`config.mk`:
```
export PLATFORM = asap7
export DESIGN_NAME = fu_issue_ctrl
export DESIGN_NICKNAME = d
export VERILOG_FILES = /design/src/rtl/fu_issue_ctrl.sv
export SDC_FILE = /design/constraint.sdc
export NUM_CORES = 1
export LEC_CHECK = 0
export ABC_AREA = 1
export BUFFER_PORTS_ARGS = -buffer_cell BUFx4_ASAP7_75t_R
export CAP_MARGIN = 15
export CORE_UTILIZATION = 53
export CORNER = BC
export DETAILED_ROUTE_END_ITERATION = 8
export PLACE_DENSITY = 0.83
export SETUP_SLACK_MARGIN = 40.0
export SYNTH_ARGS = -nofsm -noshare
export SYNTH_HDL_FRONTEND = slang
export SYNTH_HIERARCHICAL = 1
export SYNTH_MINIMUM_KEEP_SIZE = 0
export SYNTH_SLANG_ARGS = --single-unit
```
`constraint.sdc`:
```
# times in ps, capacitances in fF
create_clock -name clk_i -period 230 [get_ports clk_i]
set_clock_uncertainty 5 [all_clocks]
set_input_delay 57.5 -clock clk_i [delete_from_list [all_inputs] [get_ports clk_i]]
set_output_delay 57.5 -clock clk_i [all_outputs]
set_load 0.5 [all_outputs]
```
`src/rtl/fu_issue_ctrl.sv`:
```
// Issue stage between the reservation station and NUM_FU function units:
// one-entry-per-cycle accept, registered issue bus, one-hot fu_valid pulse, per-FU busy tracking.

module fu_busy_bit (
  input  logic i_clk,
  input  logic i_rst,
  input  logic i_flush,
  input  logic i_issue,
  input  logic i_done,
  output logic o_busy
);
  // Issue wins over a same-cycle done so a back-to-back op keeps the FU busy.
  always_ff @(posedge i_clk) begin
    if (i_rst || i_flush) o_busy <= 1'b0;
    else if (i_issue)     o_busy <= 1'b1;
    else if (i_done)      o_busy <= 1'b0;
  end
endmodule

module fu_issue_ctrl #(
  parameter int               XLEN     = 32,
  parameter int               TAG_W    = 3,
  parameter int               CTRL_W   = 3,
  parameter int               NUM_FU   = 3,
  parameter int               FU_SEL_W = 2,
  parameter logic [NUM_FU-1:0] MC_MASK = 3'b110
) (
  input  logic                clk_i,
  input  logic                reset_i,
  input  logic                recover_en,
  input  logic                rs_valid,
  input  logic [FU_SEL_W-1:0] rs_fu_sel,
  input  logic [CTRL_W-1:0]   rs_alu_ctrl,
  input  logic [1:0]          rs_br_type,
  input  logic                rs_is_load,
  input  logic                rs_is_store,
  input  logic                rs_is_branch,
  input  logic [XLEN-1:0]     rs_vj,
  input  logic [XLEN-1:0]     rs_vk,
  input  logic [XLEN-1:0]     rs_store_data,
  input  logic [TAG_W-1:0]    rs_tag,
  output logic                rs_ready,
  input  logic [NUM_FU-1:0]   fu_ready,
  input  logic [NUM_FU-1:0]   fu_done,
  output logic [NUM_FU-1:0]   fu_valid,
  output logic [CTRL_W-1:0]   iss_alu_ctrl,
  output logic [1:0]          iss_br_type,
  output logic                iss_is_load,
  output logic                iss_is_store,
  output logic                iss_is_branch,
  output logic [XLEN-1:0]     iss_vj,
  output logic [XLEN-1:0]     iss_vk,
  output logic [XLEN-1:0]     iss_store_data,
  output logic [TAG_W-1:0]    iss_tag,
  output logic [NUM_FU-1:0]   fu_busy,
  output logic                illegal_sel
);
  typedef struct packed {
    logic [CTRL_W-1:0] alu_ctrl;
    logic [1:0]        br_type;
    logic              is_load;
    logic              is_store;
    logic              is_branch;
    logic [XLEN-1:0]   vj;
    logic [XLEN-1:0]   vk;
    logic [XLEN-1:0]   store_data;
    logic [TAG_W-1:0]  tag;
  } iss_t;

  logic [NUM_FU-1:0] w_sel_oh, w_blocked, w_issue;
  logic              w_sel_legal, w_accept;
  iss_t              w_rs, r_iss;

  // Out-of-range selects decode to all-zero, which doubles as the legality check.
  for (genvar i = 0; i < NUM_FU; i++) begin : g_dec
    assign w_sel_oh[i] = (rs_fu_sel == FU_SEL_W'(i));
  end
  assign w_sel_legal = |w_sel_oh;
  assign w_blocked   = fu_busy & ~fu_done;
  assign w_accept    = ~reset_i & rs_valid & ~recover_en &
                       (|(w_sel_oh & fu_ready & ~w_blocked));
  assign w_issue     = w_accept ? w_sel_oh : '0;
  assign rs_ready    = w_accept;

  assign w_rs = '{alu_ctrl: rs_alu_ctrl, br_type: rs_br_type, is_load: rs_is_load,
                  is_store: rs_is_store, is_branch: rs_is_branch, vj: rs_vj, vk: rs_vk,
                  store_data: rs_store_data, tag: rs_tag};

  always_ff @(posedge clk_i) begin
    if (reset_i || recover_en) begin
      fu_valid <= '0;
      r_iss    <= '0;
    end else begin
      fu_valid <= w_issue;
      if (w_accept) r_iss <= w_rs;
    end
  end

  always_ff @(posedge clk_i) begin
    if (reset_i) illegal_sel <= 1'b0;
    else         illegal_sel <= rs_valid & ~w_sel_legal;
  end

  for (genvar i = 0; i < NUM_FU; i++) begin : g_busy
    if (MC_MASK[i]) begin : g_mc
      fu_busy_bit u_busy (
        .i_clk  (clk_i),
        .i_rst  (reset_i),
        .i_flush(recover_en),
        .i_issue(w_issue[i]),
        .i_done (fu_done[i]),
        .o_busy (fu_busy[i])
      );
    end else begin : g_sc
      assign fu_busy[i] = 1'b0;
    end
  end

  assign iss_alu_ctrl   = r_iss.alu_ctrl;
  assign iss_br_type    = r_iss.br_type;
  assign iss_is_load    = r_iss.is_load;
  assign iss_is_store   = r_iss.is_store;
  assign iss_is_branch  = r_iss.is_branch;
  assign iss_vj         = r_iss.vj;
  assign iss_vk         = r_iss.vk;
  assign iss_store_data = r_iss.store_data;
  assign iss_tag        = r_iss.tag;
endmodule
```
==> results of run 1 <==
==> metrics by stage <==
stage	setup TNS (ps)	worst slack, ps
final	-10.0	-3.58
after CTS	-6.82	-6.82
after floorplan	0	39.3
after global placement	0	4.56
after global routing	-12.4	-12.4
after detailed placement	0	4.61
==> cells in the mapped netlist <==
library cell	number	area [um^2]
INVx3	1	0.0729
NAND2x1	143	12.5
NOR2x2	1	0.146
INVx1	120	5.25
BUFx6f	3	0.437
AND2x2	108	9.45
BUFx3	2	0.175
NAND2x2	181	26.4
OAI21x1	6	0.700
INVx2	4	0.233
AOI21x1	3	0.350
TIELOx1	1	0.0437
BUFx12f	10	2.62
BUFx2	21	1.53
DFFHQNx1	113	33.0
NOR2x1	11	0.962
AND4x1	1	0.102
NOR3x1	1	0.160
==> cell type report <==
type,count,area (um^2)
Multi-Input combinational cell,455,56.3
Timing Repair Buffer,310,40.1
Sequential cell,113,33.0
Fill cell,671,33.0
Inverter,125,5.66
Clock buffer,26,4.68
Tap cell,98,2.86
Clock inverter,3,0.219
Tie cell,1,0.0437
==> path summary, 6_finish.rpt <==
check	cells after the start	slack [ps]	start	end
worst max-delay path	7	-4	g_busy[1].g_mc.u_busy/o_busy$_SDFFE_PP0P_	rs_ready
worst min-delay path	3	8	rs_vk[14]	iss_vk[14]$_SDFFE_PP0P_
worst max register to register	12	25	g_busy[1].g_mc.u_busy/o_busy$_SDFFE_PP0P_	iss_vj[29]$_SDFFE_PP0P_
worst min register to register	4	50	iss_vk[16]$_SDFFE_PP0P_	iss_vk[16]$_SDFFE_PP0P_
==> power groups by stage <==
stage | combinational (W) | clock (W) | sequential (W)
floorplan | 0.0000968 | 0 | 0.000791
global placement | 0.000211 | 0 | 0.000792
detailed placement | 0.000212 | 0 | 0.000792
CTS | 0.000222 | 0.000876 | 0.000771
global route | 0.000281 | 0.000906 | 0.000770
finish | 0.000272 | 0.000867 | 0.000770
==> registers in the layout, summed over array words and instances, names as in the netlist <==
signal	cells
fu_valid	3
g_busy.g_mc.u_busy/o_busy	2
illegal_sel	1
iss_alu_ctrl	3
iss_br_type	2
iss_is_branch	1
iss_is_load	1
iss_is_store	1
iss_store_data	32
iss_tag	3
iss_vj	32
iss_vk	32
==> metal layers <==
layer	global-route usage [%]	share of wire, %	wire length [um]	up-vias
M1	-	-	-	2633
M7	0	0	0	-
M3	18.1	51	1040	335
M4	6.61	13	261	140
M6	0	0	0	0
M2	18.7	31	626	3230
M5	4.27	5.5	112	0
==> worst min-delay path: stages <==
cell and delay (ps):
BUFx4 16, NAND2x2 7, NAND2x2 5
==> what timing repair did <==
action	4_1_cts	5_1_grt
setup buffers	6	28
hold buffers	0	0
cloned	2	8
gates resized for setup	40	257
pin swaps	18	156
setup endpoints to repair	6	201
==> logic make-up (layout without fill, tap and decap cells) <==
logic type,Yosys count,after routing,synth area share [%]
buffers and inverters,161,464,11.0
AND/OR/NAND/NOR,446,446,52.8
other,1,1,0.0465
AO/OA/AOI/OAI,9,9,1.12
flip-flops,113,113,35.0
==> reports/results.tsv, run 1 <==
metric	value	unit
Clk pwr share	45.4	%
Via Count	6338	
CP delay by family, top	buffers and inverters	
Syn-to-layout area delta	51.8	%
crit-path most repeated cell	INVx1	
Comb power frac	14.2	%
final net count	1142	
GPL Wtd Cong	0.555	
CTS clk-pin slew, worst paths	11	ps
Fmax	4280	MHz
Starting Density	53.5	%
WP data required	168	ps
worst path cell trace	INVx1 -> INVx1 -> OAI21x1 -> NOR2x2 -> INVx2 -> AOI21x1 -> BUFx4f	
post-layout total power	0.00191	W
post-place instance area	120	um^2
Avg Cell Area, Syn	0.129	um^2
leak pwr	127	nW
fin. max-slew vios	0	
Top Ports	234	
fin crit share	102	%
post-synthesis cell type count	18	
first-pass GRT wire length	2850	um
Final ANT Viol Nets	0	
setup ws final	-3.58	ps
yosys warns	34	
Non-Filler Instances	1131	
Die Ht	15.3	um
WP buf/inv	4	
commonest non-fill, non-tap cell in the layout	NAND2x2	
Clk Latency, worst-skew pair	60	ps
synthesized flop and latch total	113	
Core ar.	176	um^2
Worst setup EP type	output pin	
via/cell ratio	5.60	
CTS tree	done	
Max Cap Violations	0	
Tightest Pin Transition	301	ps
register share of total power	40.3	%
gr usage total	9.65	%
Die X	15.3	um
Switch Pwr	0.000438	W
CP startpoint kind	flop	
Rows	49	
port bufs	231	
clk root buf	BUFx4	
Worst path max stage delay	38	ps
fraction of layout instances using a drive strength above 1	70.8	%
synthesized area	94.1	um^2
HP Class	input port to flop	
RSZ-0062 raised after global routing	yes	
Hold Slack	7.69	ps
Final Core Density	81.3	%
drt wl/cell	1.80	um
Fin. Hold Viols	0	
clk buf depth	2	
Worst EP arrival	171	ps
die area	235	um^2
htree depth	4	
P_int	0.00147	W
remaining global-route overflow	0	
Num CTS Buffers	17	
maximum number of pins on one net before global-route repair	108	
register area share after synthesis	35.0	%
post-detail-place hpwl	1380	um
failing checks	negative setup slack	
clock sink count	113	
cell area after layout	143	um^2
Detailed Route WL	2040	um
relative slew slack	5.84	%
Diodes inserted	0	
switching share of power	22.9	%
Crit Path Class	flop to output pin	
commonest non-fill, non-tap cells in the layout	NAND2x2, BUFx4, INVx1	
slowest CP cell	DFFHQNx1	
PwrDens	13400	nW/um^2
post-layout minimum cycle time	234	ps
initial detailed-routing violation count	61	
Worst IR Drop VDD	6260	uV
Initial DRT Pass Iterations	4	
CP Max Fanout	2	
final setup fails	7	
status	finished, violations left	
DP Cell Count	1058	
number of global-route vias before repair	6309	
DRC errors left	0	
Mapped Cells	730	
syn_nets	849	
Note: power is estimated with default switching activity, not from simulation.
==> run 2: changes to the inputs <==
- CORE_UTILIZATION: 53 -> 57
- PLACE_DENSITY: 0.83 -> 0.88
- clock period: 230 -> 300 ps (I/O delays scaled with it)
==> reports/results.tsv, run 2 (synthesis gave the netlist of run 1 again) <==
metric	value	unit	change
Crit Path Class	flop to flop		
CTS Hold Buffers Added	0		unchanged
initial detailed-routing violation count	105		+72%
relative slew slack	22.7	%	+17 points
CTS clk-pin slew, worst paths	11	ps	about the same
Worst setup EP type	flop		
Worst EP arrival	321	ps	+150 ps
Clk pwr share	53.0	%	+7.6 points
Detailed Route WL	1700	um	-17%
Rows	47		-4.1%
final-layout fill cell count	741		+10%
setup ws final	30.3	ps	+33.9 ps
TNS Setup	0	ps	+10.0 ps
DRC errors left	0		unchanged
final net count	1073		-6.0%
Top Ports	234		unchanged
Worst IR Drop VDD	5050	uV	-19%
Tightest Pin Transition	247	ps	-53.9 ps
worst path cell trace	INVx1 -> INVx1 -> OAI21x1 -> NOR2x1 -> BUFx3 -> OAI21x1 -> BUFx24 -> NAND2x2 -> NAND2x2		
CP startpoint kind	flop		
clock sink count	113		unchanged
status	finished, final reports clean		
Fmax	3710	MHz	
Comb power frac	9.8	%	-4.4 points
fin crit share	89.9	%	
gr usage total	9.78	%	+0.13 points
register area	33.0	um^2	unchanged
port bufs	231		unchanged
slowest CP cell	DFFHQNx1		
leak pwr	95.3	nW	-25%
Multi-input gate area	50.8	um^2	-9.8%
commonest non-fill, non-tap cells in the layout	BUFx4, NAND2x2, NAND2x1		
post-layout minimum cycle time	270	ps	
WP data required	351	ps	+183 ps
CP delay by family, top	buffers and inverters		
Worst path max stage delay	39	ps	+2 ps
Max Cap Violations	0		unchanged
RSZ-0062 raised after global routing	yes		
clk root buf	BUFx4		
post-place instance area	117	um^2	-2.5%
die area	220	um^2	-6.1%
post-layout total power	0.00159	W	-17%
Fin. Hold Viols	0		unchanged
switching share of power	20.1	%	-2.8 points
Clk Latency, worst-skew pair	60	ps	about the same
first-pass GRT wire length	2790	um	-2.0%
fin. max-slew vios	0		unchanged
commonest non-fill, non-tap cell in the layout	BUFx4		
Initial DRT Pass Iterations	3		-1
via/cell ratio	5.54		-1.2%
PwrDens	12800	nW/um^2	-4.1%
Via Count	5876		-7.3%
Core ar.	162	um^2	-7.6%
CP Max Fanout	63		+61
P_int	0.00127	W	-14%
Syn-to-layout area delta	31.8	%	
number of global-route vias before repair	6006		-4.8%
HP Class	input port to flop		
DP Cell Count	1026		-3.0%
Starting Density	57.9	%	+4.4 points
Non-Filler Instances	1061		-6.2%
fraction of layout instances using a drive strength above 1	58.7	%	-12 points
WP buf/inv	4		unchanged
cell area after layout	124	um^2	-13%
post-detail-place hpwl	1280	um	-7.6%
Final ANT Viol Nets	0		unchanged
GPL Wtd Cong	0.558		+0.63%
clk buf depth	2		unchanged
Die Ht	14.8	um	-3.1%
CTS tree	done		
Switch Pwr	0.000320	W	-27%
maximum number of pins on one net before global-route repair	109		+0.93%
register share of total power	37.1	%	-3.2 points
htree depth	4		unchanged
Num CTS Buffers	17		unchanged
Die X	14.8	um	-3.1%
Diodes inserted	0		unchanged
final setup fails	0		-7
remaining global-route overflow	0		unchanged
drt wl/cell	1.60	um	-11%
pre-CTS setup slack	39.7	ps	+35.1 ps
-- run 2: cell types whose count changed in the layout (fill, tap and decap cells not counted), sizes merged --
cell  change
BUF      -65
INV       -1
-- run 2: final cells by class --
class / instances / share of cell area (%)
clock buffers: 30 / 5.15
flip-flops and latches: 113 / 26.6
multi-input cells: 455 / 40.9
clock inverters: 2 / 0.118
tie cells: 1 / 0.0353
inverters: 125 / 4.48
repair buffers: 241 / 20.5
well taps: 94 / 2.21
-- run 2: metal layers --
metal | vias up | routed length (um) | track usage, %
M1 | 2498 | - | -
M2 | 2904 | 534 | 18.0
M3 | 338 | 775 | 18.3
M4 | 136 | 272 | 7.53
M5 | 0 | 112 | 4.46
M6 | 0 | 0 | 0
M7 | - | 0 | 0
-- run 2: metrics by stage --
step	util, %	hold slack (ps)
2_1_floorplan	-	43.7
3_3_place_gp	72.2	45.4
3_5_place_dp	72.2	45.6
4_1_cts	76.4	26.0
5_1_grt	76.4	24.6
6_report	76.4	28.4
-- run 2: power groups by stage --
stage	sequential [W]	combinational [W]	clock [W]
2_1_floorplan	0.000607	0.0000734	0
3_3_place_gp	0.000607	0.000155	0
3_5_place_dp	0.000607	0.000156	0
4_1_cts	0.000591	0.000157	0.000852
5_1_grt	0.000590	0.000163	0.000870
6_report	0.000590	0.000156	0.000843
-- run 2: timing repair --
| item | 4_1_cts | 5_1_grt |
|---|---|---|
| gates resized for setup | 0 | 1 |
| setup endpoints to repair | 1 | 1 |
| pin swaps | 1 | 1 |
| setup buffers | 3 | 0 |
-- run 2: final timing paths --
| check | start | endpoint | slack (ps) | depth (start not counted) |
|---|---|---|---|---|
| worst max register to register | g_busy[1].g_mc.u_busy/o_busy$_SDFFE_PP0P_ | iss_vk[5]$_SDFFE_PP0P_ | 30 | 9 |
| worst min-delay path | rs_is_branch | iss_is_branch$_SDFFE_PP0P_ | 28 | 3 |
| worst max-delay path | g_busy[1].g_mc.u_busy/o_busy$_SDFFE_PP0P_ | iss_vk[5]$_SDFFE_PP0P_ | 30 | 9 |
| worst min register to register | g_busy[2].g_mc.u_busy/o_busy$_SDFFE_PP0P_ | g_busy[2].g_mc.u_busy/o_busy$_SDFFE_PP0P_ | 46 | 3 |
-- run 2: tightest hold or removal path, cell delays in order --
cell	delay, ps
BUFx4	16
NAND2x1	8
NAND2x1	6
==> run 3: changes to the inputs <==
- CAP_MARGIN: 15 -> 10
- GPL_TIMING_DRIVEN: not set -> 0
==> reports/results.tsv, run 3 (synthesis gave the netlist of run 1 again) <==
metric	value	unit	change
DRC errors left	0		unchanged
clock sink count	113		unchanged
Worst IR Drop VDD	5340	uV	+5.7%
via/cell ratio	5.42		-2.1%
clk root buf	BUFx4		
Non-Filler Instances	1091		+2.8%
final setup fails	0		unchanged
relative slew slack	85.9	%	+63 points
Worst setup EP type	output pin		
Fin. Hold Viols	0		unchanged
first-pass GRT wire length	2870	um	+2.8%
CTS Hold Buffers Added	0		unchanged
RSZ-0062 raised after global routing	yes		
fin crit share	91.6	%	+1.7 points
Die Ht	14.8	um	unchanged
Final ANT Viol Nets	0		unchanged
gr usage total	10.1	%	+0.35 points
Clk Latency, worst-skew pair	61	ps	about the same
htree depth	4		unchanged
drt wl/cell	1.60	um	+0.35%
fraction of layout instances using a drive strength above 1	60.0	%	+1.2 points
CP Max Fanout	2		-97%
Num CTS Buffers	17		unchanged
CTS tree	done		
number of global-route vias before repair	6151		+2.4%
Final Core Density	78.2	%	+1.8 points
Detailed Route WL	1750	um	+3.2%
HP Class	input port to flop		
GPL Wtd Cong	0.554		-0.79%
Initial DRT Pass Iterations	3		unchanged
TNS Setup	0	ps	unchanged
Rows	47		unchanged
Starting Density	57.9	%	unchanged
Fmax	3640	MHz	-1.8%
post-detail-place hpwl	1420	um	+11%
status	finished, final reports clean		
final net count	1103		+2.8%
Syn-to-layout area delta	35.0	%	
WP data required	220	ps	-131 ps
Top Ports	234		unchanged
FF-to-FF setup slack	94	ps	+63 ps
remaining global-route overflow	0		unchanged
post-layout minimum cycle time	275	ps	+4.97 ps
Core ar.	162	um^2	unchanged
Tightest Pin Transition	45.2	ps	-202 ps
commonest non-fill, non-tap cells in the layout	BUFx4, NAND2x2, NAND2x1		
clk buf depth	2		unchanged
CTS clk-pin slew, worst paths	11	ps	about the same
CP startpoint kind	flop		
leak pwr	99.9	nW	+4.8%
maximum number of pins on one net before global-route repair	17		-84%
post-layout total power	0.00154	W	-3.2%
Diodes inserted	0		unchanged
die area	220	um^2	unchanged
Multi-input gate area	50.8	um^2	unchanged
Worst EP arrival	195	ps	-126 ps
PwrDens	12100	nW/um^2	-5.5%
commonest non-fill, non-tap cell in the layout	BUFx4		
register area	33.0	um^2	unchanged
initial detailed-routing violation count	149		+42%
port bufs	231		unchanged
final-layout fill cell count	765		+3.2%
Max Cap Violations	0		unchanged
DP Cell Count	1055		+2.8%
Crit Path Class	flop to output pin		
Via Count	5915		+0.66%
Die X	14.8	um	unchanged
fin. max-slew vios	0		unchanged
run 3: metrics by stage:
step                      hold slack, ps  cell area (um^2)  setup WS (ps)
final                               27.6               127           25.3
after global routing                24.7               127           17.1
after CTS                           26.2               127           25.8
after detailed placement            46.0               120           10.0
after global placement              45.7               120           9.77
after floorplan                     43.7              94.1           64.6
run 3: layout make-up:
type | instances | area share [%]
tie cells | 1 | 0.0344
multi-input cells | 455 | 40.0
well taps | 94 | 2.16
clock inverters | 4 | 0.230
repair buffers | 235 | 18.9
clock buffers | 28 | 4.50
inverters | 125 | 4.37
flip-flops and latches | 113 | 26.0
plain buffers | 36 | 3.89
run 3: critical path, stage by stage (launching register included):
cell      delay (ps)
DFFHQNx1          39
INVx1             12
INVx1              8
OAI21x1           10
NOR2x1            12
INVx2              7
AOI21x1            8
BUFx6f            14
BUFx12f           12
BUFx6f            10
run 3: metal layers:
layer / track usage, % / up-vias / routed length (um) / share of wire, %
M3: 19.3 / 367 / 799 / 46
M4: 7.28 / 147 / 263 / 15
M7: 0 / - / 0 / 0
M6: 0 / 0 / 0 / 0
M5: 4.26 / 0 / 112 / 6.4
M1: - / 2558 / - / -
M2: 19.1 / 2843 / 574 / 33
run 3: where the power goes:
group,internal [W],switching (W)
logic,0.0000921,0.0000723
registers,0.000587,0.00000314
clock network,0.000534,0.000250
run 3: final timing paths:
| path | startpoint | to | cells past startpoint |
|---|---|---|---|
| worst min-delay path | rs_vk[24] | iss_vk[24]$_SDFFE_PP0P_ | 3 |
| worst max register to register | g_busy[1].g_mc.u_busy/o_busy$_SDFFE_PP0P_ | iss_vk[27]$_SDFFE_PP0P_ | 12 |
| worst max-delay path | g_busy[1].g_mc.u_busy/o_busy$_SDFFE_PP0P_ | rs_ready | 9 |
| worst min register to register | g_busy[2].g_mc.u_busy/o_busy$_SDFFE_PP0P_ | g_busy[2].g_mc.u_busy/o_busy$_SDFFE_PP0P_ | 3 |
run 3: timing repair:
| item | CTS | global route |
|---|---|---|
| gates resized for setup | 5 | 0 |
| setup buffers | 4 | 0 |
| pin swaps | 2 | 1 |
| endpoints found under the setup margin | 1 | 1 |
